[config.mk]
export PLATFORM = asap7
export DESIGN_NAME = lfsr_run_ctrl
export DESIGN_NICKNAME = d
export VERILOG_FILES = /design/src/rtl/lfsr_pkg.sv /design/src/rtl/lfsr_run_ctrl_sync.sv /design/src/rtl/lfsr_run_ctrl.sv
export SDC_FILE = /design/constraint.sdc
export NUM_CORES = 1
export LEC_CHECK = 0
export BUFFER_PORTS_ARGS = -buffer_cell BUFx2_ASAP7_75t_R
export CORE_ASPECT_RATIO = 1.5
export CORE_MARGIN = 2.5
export CORE_UTILIZATION = 50
export CORNER = TC
export CTS_BUF_LIST = BUFx8_ASAP7_75t_R
export DETAILED_ROUTE_END_ITERATION = 10
export PLACE_DENSITY = 0.72
export SLEW_MARGIN = 20
export SYNTH_ARGS = -nofsm -noshare
export SYNTH_HDL_FRONTEND = slang
export SYNTH_HIERARCHICAL = 1
export SYNTH_MINIMUM_KEEP_SIZE = 0
export SYNTH_SLANG_ARGS = --single-unit
[constraint.sdc]
# times in ps, capacitances in fF
create_clock -name clk -period 440 [get_ports clk]
set_input_delay 22 -clock clk [delete_from_list [all_inputs] [get_ports clk]]
set_output_delay 22 -clock clk [all_outputs]
set_load 2 [all_outputs]
[src/rtl/lfsr_pkg.sv]
// Shared definitions for the LFSR run controller: FSM state encoding,
// default widths, synchroniser lane indices and the prescaler terminal count.
package lfsr_pkg;

  localparam int LFSR_WIDTH = 8;
  localparam int PRESCALE_W = 16;

  // Lane order of the three synchronised pins
  localparam int SYNC_RUN  = 0;
  localparam int SYNC_STEP = 1;
  localparam int SYNC_LOAD = 2;

  typedef enum logic [1:0] {
    IDLE  = 2'd0,
    LOAD  = 2'd1,
    RUN   = 2'd2,
    PAUSE = 2'd3
  } state_t;

  // Terminal count for a step period of 2^(2*sel+2) cycles (4 .. 65536)
  function automatic logic [PRESCALE_W-1:0] div_tc(input logic [2:0] sel);
    logic [PRESCALE_W:0] period;
    period = (PRESCALE_W+1)'(1) << ({2'b00, sel, 1'b0} + 6'd2);
    return PRESCALE_W'(period - (PRESCALE_W+1)'(1));
  endfunction

endpackage

[src/rtl/lfsr_run_ctrl_sync.sv]
// Two-flop synchroniser for one asynchronous pin, plus a rising-edge pulse
// derived from the synchronised level. Everything freezes while ena is low.
module in_sync_edge (
  input  logic clk,
  input  logic rst_n,
  input  logic ena,
  input  logic d,
  output logic level,
  output logic rise
);

  logic meta_reg;
  logic sync_reg;
  logic prev_reg;

  // Shift the pin through the synchroniser and keep one extra stage for edge detection
  always_ff @(posedge clk or negedge rst_n) begin
    if (!rst_n) begin
      meta_reg <= 1'b0;
      sync_reg <= 1'b0;
      prev_reg <= 1'b0;
    end else if (ena) begin
      meta_reg <= d;
      sync_reg <= meta_reg;
      prev_reg <= sync_reg;
    end
  end

  assign level = sync_reg;
  // Pulse is combinational so the FSM can register its strobe on the next edge
  assign rise  = ena & sync_reg & ~prev_reg;

endmodule

[src/rtl/lfsr_run_ctrl.sv]
// Sequencer for the LFSR datapath: seeds the core, steps it at a programmable
// rate or from a button, and captures each new LFSR state for the display.
module lfsr_run_ctrl
  import lfsr_pkg::*;
#(
  parameter int WIDTH      = lfsr_pkg::LFSR_WIDTH,
  parameter int PRESCALE_W = lfsr_pkg::PRESCALE_W
) (
  input  logic             clk,
  input  logic             rst_n,
  input  logic             ena,
  input  logic             run_i,
  input  logic             step_btn_i,
  input  logic             load_i,
  input  logic [2:0]       div_sel_i,
  input  logic [WIDTH-1:0] seed_i,
  input  logic [WIDTH-1:0] lfsr_q_i,
  output logic             lfsr_load_o,
  output logic [WIDTH-1:0] lfsr_seed_o,
  output logic             lfsr_step_o,
  output logic [WIDTH-1:0] disp_val_o,
  output logic             disp_upd_o,
  output logic [1:0]       state_o
);

  logic [2:0] pin_bus;
  logic [2:0] level_bus;
  logic [2:0] rise_bus;
  logic       sync_unused;

  logic run_sync;
  logic step_rise;
  logic load_rise;

  state_t                state_reg;
  logic [WIDTH-1:0]      seed_reg;
  logic                  load_reg;
  logic                  step_reg;
  logic [PRESCALE_W-1:0] count_reg;
  logic                  cap_reg;
  logic [WIDTH-1:0]      disp_reg;
  logic                  upd_reg;

  logic [PRESCALE_W-1:0] tc;
  logic [PRESCALE_W-1:0] count_inc;
  logic [WIDTH-1:0]      seed_fix;

  assign pin_bus = {load_i, step_btn_i, run_i};

  genvar gi;
  generate
    for (gi = 0; gi < 3; gi++) begin : g_sync
      in_sync_edge u_sync (
        .clk   (clk),
        .rst_n (rst_n),
        .ena   (ena),
        .d     (pin_bus[gi]),
        .level (level_bus[gi]),
        .rise  (rise_bus[gi])
      );
    end
  endgenerate

  assign run_sync  = level_bus[SYNC_RUN];
  assign step_rise = rise_bus[SYNC_STEP];
  assign load_rise = rise_bus[SYNC_LOAD];
  // Lanes whose level or edge the sequencer has no use for
  assign sync_unused = ^{level_bus[SYNC_STEP], level_bus[SYNC_LOAD], rise_bus[SYNC_RUN]};

  // Terminal count tracks div_sel_i every cycle; a zero seed would lock the LFSR, so it becomes 1
  always_comb begin
    tc        = PRESCALE_W'(div_tc(div_sel_i));
    count_inc = count_reg + PRESCALE_W'(1);
    seed_fix  = (seed_i == '0) ? WIDTH'(1) : seed_i;
  end

  // Sequencer FSM with prescaler; strobes are registered and land in the cycle the count equals TC
  always_ff @(posedge clk or negedge rst_n) begin
    if (!rst_n) begin
      state_reg <= IDLE;
      seed_reg  <= WIDTH'(1);
      load_reg  <= 1'b0;
      step_reg  <= 1'b0;
      count_reg <= '0;
    end else if (ena) begin
      load_reg <= 1'b0;
      step_reg <= 1'b0;
      unique case (state_reg)
        IDLE: begin
          if (load_rise) begin
            state_reg <= LOAD;
            load_reg  <= 1'b1;
            seed_reg  <= seed_fix;
          end
        end
        LOAD: begin
          count_reg <= '0;
          state_reg <= run_sync ? RUN : PAUSE;
        end
        RUN: begin
          if (load_rise) begin
            // A load replaces any step that was about to be issued
            state_reg <= LOAD;
            load_reg  <= 1'b1;
            seed_reg  <= seed_fix;
            count_reg <= '0;
          end else if (!run_sync) begin
            state_reg <= PAUSE;
            count_reg <= '0;
          end else if (count_reg >= tc) begin
            // Wrap after TC, or a rate change left the count past the new TC: restart silently
            count_reg <= '0;
          end else begin
            count_reg <= count_inc;
            step_reg  <= (count_inc == tc);
          end
        end
        PAUSE: begin
          count_reg <= '0;
          if (load_rise) begin
            state_reg <= LOAD;
            load_reg  <= 1'b1;
            seed_reg  <= seed_fix;
          end else if (run_sync) begin
            state_reg <= RUN;
          end else if (step_rise) begin
            step_reg <= 1'b1;
          end
        end
      endcase
    end
  end

  // Capture the core output on the cycle after a strobe, once the core has updated
  always_ff @(posedge clk or negedge rst_n) begin
    if (!rst_n) begin
      cap_reg  <= 1'b0;
      disp_reg <= '0;
      upd_reg  <= 1'b0;
    end else if (ena) begin
      cap_reg <= load_reg | step_reg;
      upd_reg <= cap_reg;
      if (cap_reg) begin
        disp_reg <= lfsr_q_i;
      end
    end
  end

  // Strobes are silenced while the design is deselected; the registers behind them hold
  assign lfsr_load_o = load_reg & ena;
  assign lfsr_step_o = step_reg & ena;
  assign disp_upd_o  = upd_reg & ena;
  assign lfsr_seed_o = seed_reg;
  assign disp_val_o  = disp_reg;
  assign state_o     = state_reg;

endmodule

==> results of run 1 <==
[final timing paths]
path / endpoint / slack (ps)
min in group clk: lfsr_seed_o[0] / 10
min reg2reg: lfsr_seed_o[0] / 57
max in group asynchronous: g_sync[2].u_sync/level / 351
min: disp_val_o[5] / -0.6
max: step_reg / 62
max reg2reg: step_reg / 62
[placed cells by master, fill, tap and decap left out, drive strengths merged, types with 3 or more instances in the layout]
cell,count
AOI21,6
OR2,6
AND4,6
DFFASRHQN,46
OR4,11
BUF,74
AO32,3
AND2,14
NAND2,15
OR3,16
OA211,5
OA22,3
AND3,13
INV,52
XNOR2,5
NOR2,25
TIEHI,46
AO21,39
OAI22,9
OA21,24
OAI21,6
[power by group through the flow]
stage / logic [mW] / clock network [mW] / registers [mW]
after floorplan: 0.129 / 0 / 0.147
after global placement: 0.154 / 0 / 0.154
after detailed placement: 0.156 / 0 / 0.155
after CTS: 0.159 / 0.0921 / 0.153
after global routing: 0.167 / 0.0959 / 0.154
final: 0.157 / 0.0905 / 0.153
[layout make-up]
cell class | count | share of cell area, %
clock buffers | 6 | 2.01
clock inverters | 2 | 0.279
inverters | 50 | 4.26
multi-input cells | 218 | 42.1
flip-flops and latches | 46 | 33.3
well taps | 82 | 4.57
tie cells | 46 | 3.85
repair buffers | 68 | 9.58
[critical path: cells and delay by family (launching register included)]
kind             cells  cell delay, ps
AND/OR/NAND/NOR      5             224
flip-flops           1              90
AO/OA/AOI/OAI        2              44
[per-layer routing]
metal	wire, um	GRT usage (%)	vias up
M1	-	-	1295
M3	509	12.2	137
M6	0	0	0
M7	0	0	-
M4	63	1.22	29
M2	324	11.0	1789
M5	35	1.67	0
==> run summary, run 1 <==
=================================================================================
Worst hold slack after final layout ................................    -0.580 ps
Violations in the final reports .................................... negative hold slack
Clock transition at the registers of the reported paths ............        17 ps
Pin count of the biggest net entering global routing ...............           31
Worst endpoint required time .......................................       471 ps
Height of the die ..................................................      16.5 um
P&R area growth vs syn .............................................        19.2%
Final period demand of the worst path ..............................       378 ps
Crit path DAT ......................................................       409 ps
Core Rows ..........................................................           41
Count of port buffers added during placement .......................           45
CTS hold repair buffers ............................................           19
Cell area after layout .............................................    52.3 um^2
Overall fraction of global-route tracks in use .....................        5.43%
Maximum level of the CTS H-tree ....................................            2
Final worst clock skew .............................................      2.90 ps
Total clock buffers created by CTS .................................            5
DRC marker count from the first detailed-route iteration ...........          146
RSZ-0062 raised after global routing ...............................           no
Share of the core filled with cells ................................        62.5%
Switching share of power ...........................................        37.0%
Switching power total ..............................................       148 uW
Total chip power ...................................................       400 uW
Sequential cell area in the final layout ...........................    17.4 um^2
Number of top-level pins ...........................................           46
Status ............................................................. finished with violations
Sort of element at the end of the critical path ....................     register
Die area ...........................................................     208 um^2
Avg Inst Size Synth ................................................   0.129 um^2
TritonCTS Sinks ....................................................           46
Area after detailed placement ......................................    49.7 um^2
Number of global-route vias before repair ..........................         3052
Worst IR drop on VDD ...............................................    0.00305 V
Half-perimeter wire length of the detailed placement result ........       702 um
Synthesis warning total ............................................           35
Routability Congestion .............................................        0.549
Count of TritonRoute iterations in the first routing pass ..........            3
DRC Markers ........................................................            0
Tightest slew margin relative to the limit .........................        57.7%
Total placed cells including tap cells .............................          491
Antenna cell count .................................................            0
Hold Violations, Final .............................................            5
Combinational power share ..........................................        39.3%
Number of antenna-violating nets in the routed design ..............            0
Static power due to leakage ........................................      35.9 nW
Standard cell with the maximum stage delay on the critical path .... DFFASRHQNx1_ASAP7_75t_R
Biggest fanout along the worst timing path .........................           10
Vias/cell ..........................................................         6.27
Ratio of cells with drive above 1 in the final layout ..............        32.6%
Number of maximum-capacitance constraint violations ................            0
Total power per unit cell area ..................................... 7650 nW/um^2
Final total negative setup slack ...................................         0 ps
Core Region ........................................................    83.7 um^2
Max Clock Freq .....................................................     2650 MHz
Filler-free cell count of the finished design ......................          518
Source of the critical timing path ................................. count_reg[0]
Worst Setup Start Kind .............................................     register
Routed vias ........................................................         3250
Count of fill cells added during filler insertion ..................          469
First-pass GRT wire length .........................................      1520 um
Setup Buffers After CTS ............................................            0
Portion of total power attributed to sequential cells ..............        38.1%
Cell chosen for the clock root ..................................... BUFx8_ASAP7_75t_R
Path category of the worst min-delay check ......................... input port to asynchronous set/reset pin
Number of flip-flops under the largest register name ...............           16
Maximum count of clock buffers along a single path .................            2
Cell internal power dissipation ....................................       252 uW
Source of the worst register-to-register timing path ............... count_reg[0]
Netlist area before placement ......................................    43.9 um^2
Starting utilization of the core area ..............................        52.5%
GR Overflow Total ..................................................            0
Chain of cells forming the critical path ........................... OR5x1, OR4x2, NAND2x1, AND4x2, OA21x2, AND5x1, OA22x2
TritonCTS clock tree ...............................................         done
Classification of the worst setup path ............................. register to register
Routed length per placed instance ..................................      1.80 um
Final-report max-slew violation count ..............................            0
Gate count after technology mapping ................................          340
Stage delay of the slowest cell on the critical path ...............        90 ps
Number of nets at the end of the flow ..............................          460
Source-to-sink clock delay at the later pin of the worst-skew pair .        49 ps
Worst Reg-to-Reg Cells .............................................            7
Combined area of the multi-input logic cells .......................    22.0 um^2
Post-placement setup slack .........................................      68.1 ps
Final wirelength ...................................................       933 um
Worst-Margin Slew ..................................................       135 ps
Final setup violation count ........................................            0
Clock share of power ...............................................        22.6%
Share of the cycle needed by the critical path after routing .......        85.8%
Resized Gates After CTS ............................................            0
Least setup slack across all paths after layout ....................      62.5 ps
Chip width .........................................................      12.7 um
=================================================================================
Note: power is estimated with default switching activity, not from simulation.
==> run 2, diff against run 1 <==
- CELL_PAD_IN_SITES_DETAIL_PLACEMENT: unset -> 1
- CELL_PAD_IN_SITES_GLOBAL_PLACEMENT: unset -> 2
- CORE_UTILIZATION: 50 -> 39
- PLACE_DENSITY: 0.72 -> unset
- PLACE_DENSITY_LB_ADDON: unset -> 0.1
==> run summary, run 2 (synthesis results as in run 1) <==
=================================================================================
Core Region ........................................................     109 um^2
Count of TritonRoute iterations in the first routing pass ..........            4
Portion of total power attributed to sequential cells ..............        38.6%
Worst IR drop on VDD ...............................................    0.00199 V
RSZ-0062 raised after global routing ...............................           no
TritonCTS clock tree ...............................................         done
Sort of element at the end of the critical path ....................     register
Routed vias ........................................................         3283
Share of the cycle needed by the critical path after routing .......        86.8%
Switching share of power ...........................................        38.1%
Most common library cell in the layout ignoring fill and taps ...... BUFx2_ASAP7_75t_R
Cell internal power dissipation ....................................       245 uW
Ratio of cells with drive above 1 in the final layout ..............        32.2%
First-pass GRT wire length .........................................      1660 um
GR Overflow Total ..................................................            0
Maximum count of clock buffers along a single path .................            2
Biggest fanout along the worst timing path .........................           10
M3 track demand over resource in global routing ....................        11.5%
Final-report max-slew violation count ..............................            0
M4 GRT Util ........................................................        1.28%
Static power due to leakage ........................................      35.8 nW
Vias/cell ..........................................................         6.21
Total power per unit cell area ..................................... 7550 nW/um^2
DRC marker count from the first detailed-route iteration ...........           70
P&R area growth vs syn .............................................        19.6%
Resized Gates After CTS ............................................            0
Worst-Margin Slew ..................................................       219 ps
Worst Setup Start Kind .............................................     register
Worst endpoint required time .......................................       474 ps
Core Rows ..........................................................           47
Final period demand of the worst path ..............................       382 ps
Most frequent cells in the layout .................................. 63 x BUFx2_ASAP7_75t_R, 48 x INVx1_ASAP7_75t_R, 46 x DFFASRHQNx1_ASAP7_75t_R, 46 x TIEHIx1_ASAP7_75t_R, 36 x AO21x1_ASAP7_75t_R
TritonCTS Sinks ....................................................           46
Final setup violation count ........................................            0
Routed length per placed instance ..................................      1.98 um
Number of nets at the end of the flow ..............................          459
Total clock buffers created by CTS .................................            5
Height of the die ..................................................      18.0 um
Pin count of the biggest net entering global routing ...............           47
Global-route layer with the greatest usage .........................           M3
Crit path DAT ......................................................       416 ps
Chain of cells forming the critical path ........................... OR5x1, OR4x2, OR2x2, NAND3x1, AND4x1, AND5x1, OA22x2
Path category of the worst min-delay check ......................... input port to asynchronous set/reset pin
Number of global-route vias before repair ..........................         3205
Number of antenna-violating nets in the routed design ..............            0
Starting utilization of the core area ..............................        40.3%
Max Clock Freq .....................................................     2620 MHz
Final worst clock skew .............................................      3.07 ps
Chip width .........................................................      13.7 um
Least setup slack across all paths after layout ....................      57.9 ps
Half-perimeter wire length of the detailed placement result ........       793 um
Tightest slew margin relative to the limit .........................        31.7%
Source-to-sink clock delay at the later pin of the worst-skew pair .        50 ps
Worst hold slack after final layout ................................      7.28 ps
Number of top-level pins ...........................................           46
Routability Congestion .............................................        0.523
Number of flip-flops under the largest register name ...............           16
Standard cell with the maximum stage delay on the critical path .... DFFASRHQNx1_ASAP7_75t_R
Overall fraction of global-route tracks in use .....................        5.21%
Stage delay of the slowest cell on the critical path ...............        92 ps
Final total negative setup slack ...................................         0 ps
Clock transition at the registers of the reported paths ............        18 ps
Die area ...........................................................     246 um^2
Clock share of power ...............................................        21.5%
Post-placement setup slack .........................................      63.2 ps
Fraction of M2 tracks used by global routing .......................        10.6%
Cell chosen for the clock root ..................................... BUFx8_ASAP7_75t_R
Hold Violations, Final .............................................            0
Setup Buffers After CTS ............................................            0
Count of port buffers added during placement .......................           45
Number of maximum-capacitance constraint violations ................            0
Antenna cell count .................................................            0
Final wirelength ...................................................      1050 um
Combinational power share ..........................................        39.9%
Classification of the worst setup path ............................. register to register
DRC Markers ........................................................            0
Switching power total ..............................................       151 uW
Status ............................................................. finished, final reports clean
Maximum level of the CTS H-tree ....................................            2
=================================================================================
run 2: cell type report:
cell class | instances | area [um^2]
clock buffers | 5 | 0.875
clock inverters | 3 | 0.204
fillers | 809 | 56.5
inverters | 50 | 2.23
multi-input cells | 218 | 22.0
flip-flops and latches | 46 | 17.4
well taps | 94 | 2.74
tie cells | 46 | 2.01
repair buffers | 67 | 4.94
run 2: repair_timing:
item                                    CTS  global route
endpoints found under the setup margin    0             0
hold buffers                             18             0
endpoints found under the hold margin    18             0
run 2: worst max-delay path, delay by kind of cell (launching register included):
family | cells | cell delay [ps]
AO/OA/AOI/OAI | 1 | 23
flip-flops | 1 | 92
AND/OR/NAND/NOR | 6 | 250
run 2: power by group through the flow:
stage | combinational [mW] | clock (mW) | sequential (mW)
finish | 0.158 | 0.0851 | 0.153
global route | 0.168 | 0.0908 | 0.155
CTS | 0.161 | 0.0878 | 0.153
detailed placement | 0.158 | 0 | 0.155
global placement | 0.156 | 0 | 0.155
floorplan | 0.129 | 0 | 0.147
run 2: per-stage QoR:
step                      instances  area [um^2]  total power [mW]  util, %
after detailed placement        503         50.1             0.313     46.0
after floorplan                 382         45.7             0.276        -
after global routing            529         52.5             0.414     48.2
after CTS                       529         52.5             0.402     48.2
final                           529         52.5             0.396     48.2
after global placement          503         50.1             0.311     46.0
run 2: path summary, 6_finish.rpt:
check	end	cells past startpoint	start	slack [ps]
max	step_reg	7	count_reg[0]	58
min	g_sync[2].u_sync/meta_reg	1	rst_n	7
max reg2reg	step_reg	7	count_reg[0]	58
min reg2reg	lfsr_seed_o[0]	1	lfsr_seed_o[0]	58
max in group asynchronous	lfsr_seed_o[0]	1	rst_n	351
min in group clk	disp_val_o[3]	3	lfsr_q_i[3]	9
run 2: per-layer routing:
metal  up-vias  wire, um  part of all wire, %
M4          30        64                  6.1
M5           0        38                  3.6
M7           -         0                    0
M6           0         0                    0
M3         105       565                   54
M1        1293         -                    -
M2        1855       382                   36
==> run 3, diff against run 2 <==
- SYNTH_HIERARCHICAL: 1 -> unset
- SYNTH_MINIMUM_KEEP_SIZE: 0 -> unset
==> run summary, run 3 <==
=================================================================================
Proportion of synthesized chip area in sequential cells ............        40.1%
Antenna cell count .................................................            0
Tightest slew margin relative to the limit .........................        33.0%
Capture endpoint of the worst hold path ............................ lfsr_seed_o[6]
DRC Markers ........................................................            0
Biggest fanout along the worst timing path .........................           11
Library cells used by synthesis ....................................           35
TritonCTS Sinks ....................................................           46
Maximum level of the CTS H-tree ....................................            2
TritonCTS clock tree ...............................................         done
Ratio of cells with drive above 1 in the final layout ..............        29.2%
Pin count of the biggest net entering global routing ...............           47
Stage delay of the slowest cell on the critical path ...............        81 ps
Overall fraction of global-route tracks in use .....................        5.14%
Worst Setup Start Kind .............................................     register
Vias/cell ..........................................................         6.44
Cell types with the highest counts after synthesis ................. 46 x DFFASRHQNx1_ASAP7_75t_R, 46 x INVx1_ASAP7_75t_R, 39 x AO21x1_ASAP7_75t_R
Final setup violation count ........................................            0
DRC marker count from the first detailed-route iteration ...........          108
Starting utilization of the core area ..............................        40.0%
Final wirelength ...................................................      1040 um
Count of port buffers added during placement .......................           45
Number of buffers and inverters on the critical path ...............            0
Die area ...........................................................     244 um^2
Maximum count of clock buffers along a single path .................            2
Reg2reg end ........................................................ count_reg[5]
Worst-Margin Slew ..................................................       214 ps
Depth of the worst hold-timing path ................................            3
RSZ-0062 raised after global routing ...............................           no
Standard cell with the maximum stage delay on the critical path .... DFFASRHQNx1_ASAP7_75t_R
Height of the die ..................................................      17.9 um
Synthesis warning total ............................................            1
Chip width .........................................................      13.6 um
Share of async-settable or async-resettable flops after synthesis ..         100%
Worst IR drop on VDD ...............................................    0.00171 V
Share of the cycle needed by the critical path after routing .......        78.8%
Top area cells in the synthesized netlist .......................... DFFASRHQNx1_ASAP7_75t_R 40%, AO21x1_ASAP7_75t_R 7.8%, AND3x1_ASAP7_75t_R 5.0%, INVx1_ASAP7_75t_R 4.6%, NOR2x1_ASAP7_75t_R 4.6%
Source-to-sink clock delay at the later pin of the worst-skew pair .        50 ps
Core Rows ..........................................................           47
Dominant delay contributor by cell family on the critical path ..... compound AO/OA/AOI/OAI gates
Number of global-route vias before repair ..........................         3310
Netlist area before placement ......................................    43.5 um^2
Final total negative setup slack ...................................         0 ps
Status ............................................................. finished, final reports clean
Clock transition at the registers of the reported paths ............        18 ps
Number of maximum-capacitance constraint violations ................            0
P&R area growth vs syn .............................................        19.6%
Worst hold slack after final layout ................................      4.39 ps
Portion of synthesized cell area occupied by the leading cell type .        40.1%
Number of top-level pins ...........................................           46
Cell chosen for the clock root ..................................... BUFx8_ASAP7_75t_R
Gate count after technology mapping ................................          335
Hold Violations, Final .............................................            0
Most common library cell in the layout ignoring fill and taps ...... BUFx2_ASAP7_75t_R
Total power per unit cell area ..................................... 7220 nW/um^2
Core Region ........................................................     109 um^2
Number of nets at the end of the flow ..............................          452
Seq cells post-synth ...............................................           46
GR Overflow Total ..................................................            0
Cell taking the most area after synthesis .......................... DFFASRHQNx1_ASAP7_75t_R
Top flip-flop cell by instance count after synthesis ............... DFFASRHQNx1_ASAP7_75t_R
Critical hold path startpoint ......................................    seed_i[6]
Count of TritonRoute iterations in the first routing pass ..........            4
Worst Reg-to-Reg Cells .............................................            6
Half-perimeter wire length of the detailed placement result ........       787 um
Final-report max-slew violation count ..............................            0
Most frequent cells in the layout .................................. 56 x BUFx2_ASAP7_75t_R, 47 x INVx1_ASAP7_75t_R, 46 x DFFASRHQNx1_ASAP7_75t_R, 46 x TIEHIx1_ASAP7_75t_R, 39 x AO21x1_ASAP7_75t_R
Avg Inst Size Synth ................................................   0.130 um^2
First-pass GRT wire length .........................................      1640 um
Source of the worst register-to-register timing path ............... count_reg[0]
Routability Congestion .............................................        0.535
Worst endpoint required time .......................................       484 ps
Total clock buffers created by CTS .................................            5
Chain of cells forming the critical path ........................... OR4x1, AO21x1, AO21x1, OA211x2, OA211x2, AO21x2
Crit path DAT ......................................................       390 ps
Routed vias ........................................................         3364
Static power due to leakage ........................................      36.2 nW
Path category of the worst min-delay check ......................... input port to register
Routed length per placed instance ..................................      1.99 um
Final worst clock skew .............................................      3.07 ps
Sort of element at the end of the critical path ....................     register
Classification of the worst setup path ............................. register to register
Number of flip-flops under the largest register name ...............           16
Number of antenna-violating nets in the routed design ..............            0
Max Clock Freq .....................................................     2890 MHz
Register-to-Register Setup Slack ...................................        93 ps
Final period demand of the worst path ..............................       347 ps
=================================================================================
## run 3: how the worst max path moves through the flow
| stage | from | end | slack (ps) | cells past startpoint |
|---|---|---|---|---|
| finish | count_reg[0] | count_reg[5] | 93 | 6 |
| global route | count_reg[0] | count_reg[5] | 88 | 6 |
| CTS | count_reg[0] | count_reg[5] | 95 | 6 |
| detailed placement | count_reg[0] | count_reg[5] | 99 | 6 |
| global placement | count_reg[0] | count_reg[5] | 103 | 6 |
| floorplan | count_reg[0] | count_reg[7] | 125 | 8 |
## run 3: tightest hold or removal path, cell delays in order
cell                delay (ps)
BUFx2_ASAP7_75t_R           16
AND3x1_ASAP7_75t_R          14
AO21x1_ASAP7_75t_R          17
## run 3: stage by stage
step           util (%)  setup slack (ps)  cell area (um^2)  power [mW]  instances
2_1_floorplan         -               125              45.5       0.253        380
5_1_grt            47.8              88.0              52.1       0.393        522
4_1_cts            47.8              95.4              52.1       0.381        522
6_report           47.8              93.4              52.1       0.376        522
3_5_place_dp       46.1              98.6              50.2       0.295        503
3_3_place_gp       46.1               103              50.2       0.294        503
## run 3: final cells by class
cell class	instances	area, um^2
tie	46	2.01
multi-input combinational	223	22.5
sequential	46	17.4
timing repair buffer	58	4.26
fill	763	56.9
clock inverter	3	0.204
tap	94	2.74
inverter	47	2.07
clock buffer	5	0.875
## run 3: cells by family (layout without fill, tap and decap cells)
family          Yosys count  in the layout  share of synthesized area (%)
compound gates           92             92                           22.4
xor+xnor                  6              6                           2.24
buf+inv                  65            113                           8.24
flops                    46             46                           40.1
other cells               1             46                          0.100
simple gates            125            125                           26.9
## run 3: timing repair
item,4_1_cts,5_1_grt
resized for setup,0,0
hold buffers,11,0
setup buffers,0,0
endpoints found under the hold margin,11,0
## run 3: where the power goes
| group | total, mW | leakage [nW] | switching (mW) | internal, mW |
|---|---|---|---|---|
| Combinational | 0.140 | 27.3 | 0.0803 | 0.0595 |
| Sequential | 0.152 | 7.45 | 0.0208 | 0.131 |
| Clock | 0.0841 | 1.40 | 0.0428 | 0.0413 |
## run 3: layer usage
| metal | track usage [%] | routed length (um) |
|---|---|---|
| M7 | 0 | 0 |
| M4 | 1.12 | 50 |
| M6 | 0 | 0 |
| M3 | 11.6 | 580 |
| M5 | 2.06 | 47 |
| M2 | 9.86 | 360 |
